### config.mk
export PLATFORM = ihp-sg13g2
export DESIGN_NAME = maquina_de_cafe_fsm
export DESIGN_NICKNAME = d
export VERILOG_FILES = /design/src/rtl/maquina_de_cafe_fsm.sv
export SDC_FILE = /design/constraint.sdc
export NUM_CORES = 1
export LEC_CHECK = 0
export BUFFER_PORTS_ARGS = -buffer_cell sg13g2_buf_2
export CAP_MARGIN = 30
export CORE_AREA = 35 35 98 101
export CTS_CLUSTER_SIZE = 6
export DETAILED_ROUTE_END_ITERATION = 6
export DIE_AREA = 0 0 133 136
export PLACE_DENSITY_LB_ADDON = 0.15
export SLEW_MARGIN = 30
export SYNTH_ARGS = -nofsm -noshare
export SYNTH_HDL_FRONTEND = slang
export SYNTH_SLANG_ARGS = --single-unit
### constraint.sdc
create_clock -name clk -period 1.33 [get_ports clk]
set_input_delay 0.266 -clock clk [delete_from_list [all_inputs] [get_ports clk]]
set_output_delay 0.266 -clock clk [all_outputs]
set_load 0.1 [all_outputs]
### src/rtl/maquina_de_cafe_fsm.sv
// Coffee/tea vending controller: coin -> water check -> selection -> payment -> timed dispense.
// Moore action code on out; change is returned when coffee is paid with a 10 coin.
module maquina_de_cafe_fsm (
  input  logic       clk,
  input  logic       rst,
  input  logic       hm,
  input  logic       ha,
  input  logic       bp,
  input  logic       bc,
  input  logic       bt,
  input  logic       hc,
  input  logic       md,
  input  logic       mc,
  output logic [2:0] out
);

  typedef enum logic [3:0] {
    IDLE        = 4'b0000,
    CHK_AGUA    = 4'b0001,
    SELECCION   = 4'b0010,
    CHK_CAFE    = 4'b0011,
    PAGO_TE     = 4'b0100,
    PAGO_CAFE   = 4'b0101,
    SERVIR_TE   = 4'b0110,
    SERVIR_CAFE = 4'b0111,
    DEVOLVER    = 4'b1000
  } state_t;

  state_t     state, nxt;
  logic [2:0] cnt;
  logic       chg;
  logic       serving;

  assign serving = (state == SERVIR_TE) || (state == SERVIR_CAFE);

  always_ff @(posedge clk) begin
    if (rst) begin
      state <= IDLE;
      cnt   <= 3'd0;
      chg   <= 1'b0;
    end else begin
      state <= nxt;
      // counter sits at 0 outside dispense, so entry always starts from 0
      cnt   <= serving ? cnt + 3'd1 : 3'd0;
      if (nxt == IDLE)
        chg <= 1'b0;
      else if (state == PAGO_CAFE && md)
        chg <= 1'b1;
      else if (state == PAGO_CAFE && mc)
        chg <= 1'b0;
    end
  end

  always_comb begin
    nxt = state;
    case (state)
      IDLE:      if (hm) nxt = CHK_AGUA;
      CHK_AGUA:  nxt = ha ? SELECCION : DEVOLVER;
      SELECCION: begin
        if (bp && bc)      nxt = CHK_CAFE;
        else if (bp && bt) nxt = PAGO_TE;
      end
      CHK_CAFE:  nxt = hc ? PAGO_CAFE : DEVOLVER;
      PAGO_CAFE: if (md || mc) nxt = SERVIR_CAFE;
      PAGO_TE: begin
        if (md)      nxt = SERVIR_TE;
        else if (mc) nxt = DEVOLVER;
      end
      SERVIR_TE, SERVIR_CAFE: if (cnt == 3'd7) nxt = IDLE;
      DEVOLVER:  nxt = IDLE;
      default:   nxt = IDLE;
    endcase
  end

  always_comb begin
    out = 3'b000;
    case (state)
      CHK_AGUA, SELECCION, CHK_CAFE, PAGO_CAFE, PAGO_TE: out = 3'b001;
      SERVIR_CAFE: out = chg ? 3'b111 : 3'b010;
      SERVIR_TE:   out = 3'b011;
      DEVOLVER:    out = 3'b111;
      default:     out = 3'b000;
    endcase
  end

endmodule

==> results.py <==
metrics = {
    "clock_tree": {
        "cts_max_level": 1,
        "clk_latency_ns": 0.15,
        "cts.sinks": 8,
        "cts_max_path_buffers": 2,
        "cts-root-buf": "buf_2",
        "cts_buffers": 3,
        "clk_pin_slew_worst_paths_ns": 0.05,
        "cts_tree": "done",
        "cts_resized": 0,
    },
    "synthesis": {
        "synth.most_common_cell": "nor2_1",
        "ys_ff_latch": 8,
        "synth_common_cells": "nor2_1 (9), dfrbpq_1 (8), nand3b_1 (6), nor4_1 (6)",
        "ys_warn_count": 1,
        "synthCells": 73,
        "syn_avg_cell_area_sq_um": 14.2,
        "synth_area_sq_um": 1030,
        "yosys.cell_types.count": 23,
        "synth_top_area_share": 0.379,
        "ys.flop_type": "dfrbpq_1",
        "synth_area_leaders": "dfrbpq_1 (38%), nand3b_1 (7.4%), nor2_1 (6.3%)",
        "synth_top_cell_by_area": "dfrbpq_1",
        "yosysSeqAreaShare": 0.379,
    },
    "route": {
        "antenna_left": 0,
        "first_pass_iters": 4,
        "drc": 0,
        "num_vias": 561,
        "routedWlPerCell_um": 22.3,
        "via_per_inst": 5.67,
        "drt-total-wl_um": 2210,
        "drtIter0Drc": 26,
    },
    "sta": {
        "final_period_minus_worst_setup_slack_ns": 1.24,
        "fanout_violations": 0,
        "tightest_slew_ns": 0.223,
        "hold_viol_final": 0,
        "rsz0062_at_grt": "no",
        "clock.fmax_mhz": 804,
        "slew_headroom": 0.911,
        "slew_viol_final": 0,
        "fin_skew_ns": 0.00548,
        "post-route-period-util": 0.935,
        "setup_viol": 0,
    },
    "pwr": {
        "p_per_area_nw_per_um2": 424,
        "clock_power_share": 0.187,
        "p_int_uw": 432,
        "p_total_uw": 551,
        "power.leakage_uw": 0.157,
        "peakVddDrop_uv": 5410,
        "p_sw_frac": 0.216,
        "power.switching_uw": 119,
        "power_frac_comb": 0.197,
        "seqPwrFrac": 0.616,
    },
    "critical_path": {
        "crit_path_end_kind": "output port",
        "crit_family": "buffers and inverters",
        "critical_path_peak_fanout": 8,
        "cp_num_buf_inv": 2,
        "crit_type": "reg -> out",
        "slowest_delay_ns": 0.21,
        "slowest_stage": "a221oi_1",
        "r2r_slack_ns": 0.22,
        "path_cells": "buf_1, nor2_1, a221oi_1, buf_8",
        "cp.arrival_ns": 0.98,
        "worst_setup_path_start_kind": "flip-flop",
        "worstPathRequired_ns": 1.06,
    },
    "layout": {
        "design_area_sq_um": 1300,
        "fin_cells": 99,
        "insertedDiodeCount": 0,
        "drive_gt1_frac": 0.202,
        "fin_nets": 110,
        "multi_input_area_sq_um": 582,
        "syn_to_final_growth_pct": 25.8,
        "n_fill_cell": 275,
        "seqCellArea_sq_um": 397,
    },
    "global_route": {
        "top_usage_layer": "Metal2",
        "overflow": 0,
        "use_metal3": 0.0266,
        "grt_pass1_vias": 564,
        "grtUsagemetal4": 0,
        "antenna_found_initial": 0,
        "grt.total_usage": 0.0167,
        "grt_use_metal2": 0.0421,
        "grt_pass1_wl_um": 3360,
        "grt_max_degree": 9,
    },
    "die": {
        "ioPinCount": 13,
        "chipHeight_um": 136,
        "nWellTaps": 0,
        "start_util": 0.272,
        "rows": 16,
        "coreArea_sq_um": 3800,
        "die_w_um": 133,
        "dieArea_sq_um": 18100,
    },
    "status": {
        "status": "finished clean",
    },
    "place": {
        "dp_cells": 94,
        "numPortBuffers": 12,
        "postPlaceCellArea_sq_um": 1260,
        "dp_hpwl_um": 1880,
        "gp_congestion": 0.481,
    },
    "hold_path": {
        "holdCritPathClass": "in -> reg",
    },
    "job": {
        "maxCapViolCount": 0,
    },
}
## layout make-up
type,count,area share
Timing Repair Buffer,19,0.163
Tie cell,8,0.0446
Sequential cell,8,0.305
Clock buffer,4,0.0265
Multi-Input combinational cell,57,0.448
Inverter,3,0.0126
## registers in the layout, summed over array words and instances, names as in the netlist
name   count
cnt        3
state      4
chg        1
## per-layer routing
metal	wire (um)	vias to the layer above
Metal2	1220	245
Metal5	0	-
Metal3	965	6
Metal1	-	310
Metal4	18	0
## final timing paths
path,from,endpoint,cells past startpoint
hold reg to reg,cnt[0],cnt[0],1
setup reg to reg,state[0],chg,6
hold / removal,rst,state[3],2
setup / recovery,state[3],out[0],4
## stage by stage
step / hold slack [ns] / setup WS (ns) / utilization / TNS [ns]
floorplan: 0.255 / -0.283 / - / -0.420
global route: 0.288 / 0.0176 / 0.342 / 0
global placement: 0.279 / 0.223 / 0.331 / 0
CTS: 0.284 / 0.0484 / 0.340 / 0
finish: 0.282 / 0.0861 / 0.342 / 0
detailed placement: 0.279 / 0.223 / 0.331 / 0
## repair_timing
| action | 4_1_cts | 5_1_grt |
|---|---|---|
| setup endpoints to repair | 0 | 1 |
| endpoints found under the hold margin | 0 | 0 |
| hold buffers | 0 | 0 |
| setup buffers | 0 | 1 |
## cell families after synthesis
group / after synthesis / share of synthesized area
DFF: 8 / 0.379
other: 1 / 0.00702
muxes: 1 / 0.0175
xor gates and xnor gates: 2 / 0.0281
and+or+nand+nor: 44 / 0.409
buffers and inverters: 7 / 0.0509
AOI/OAI and AO/OA: 10 / 0.109
## cells in the final DEF, fill, tap and decap left out
master and n:
buf_2 14, nor2_1 9, tiehi 8, buf_1 7, nand3b_1 6, nor4_1 6
dfrbpq_1 5, a21oi_1 4, nand2_1 3, or2_1 3, inv_1 3, a221oi_1 3
nand2b_1 3, nor3_1 3, nor2b_1 3, dfrbpq_2 3, o21ai_1 2, and2_1 2
nand3_1 2, xnor2_1 2, nand4_1 2, a21oi_2 1, mux2_1 1, or3_1 1
and4_1 1, buf_8 1, buf_16 1
## power by group through the flow
stage | clock, uW | combinational (uW) | sequential (uW)
2_1_floorplan | 0 | 79.5 | 342
3_3_place_gp | 0 | 110 | 345
3_5_place_dp | 0 | 110 | 344
4_1_cts | 107 | 110 | 339
5_1_grt | 119 | 117 | 339
6_report | 103 | 108 | 340
Power figures use the tool's default switching activity.
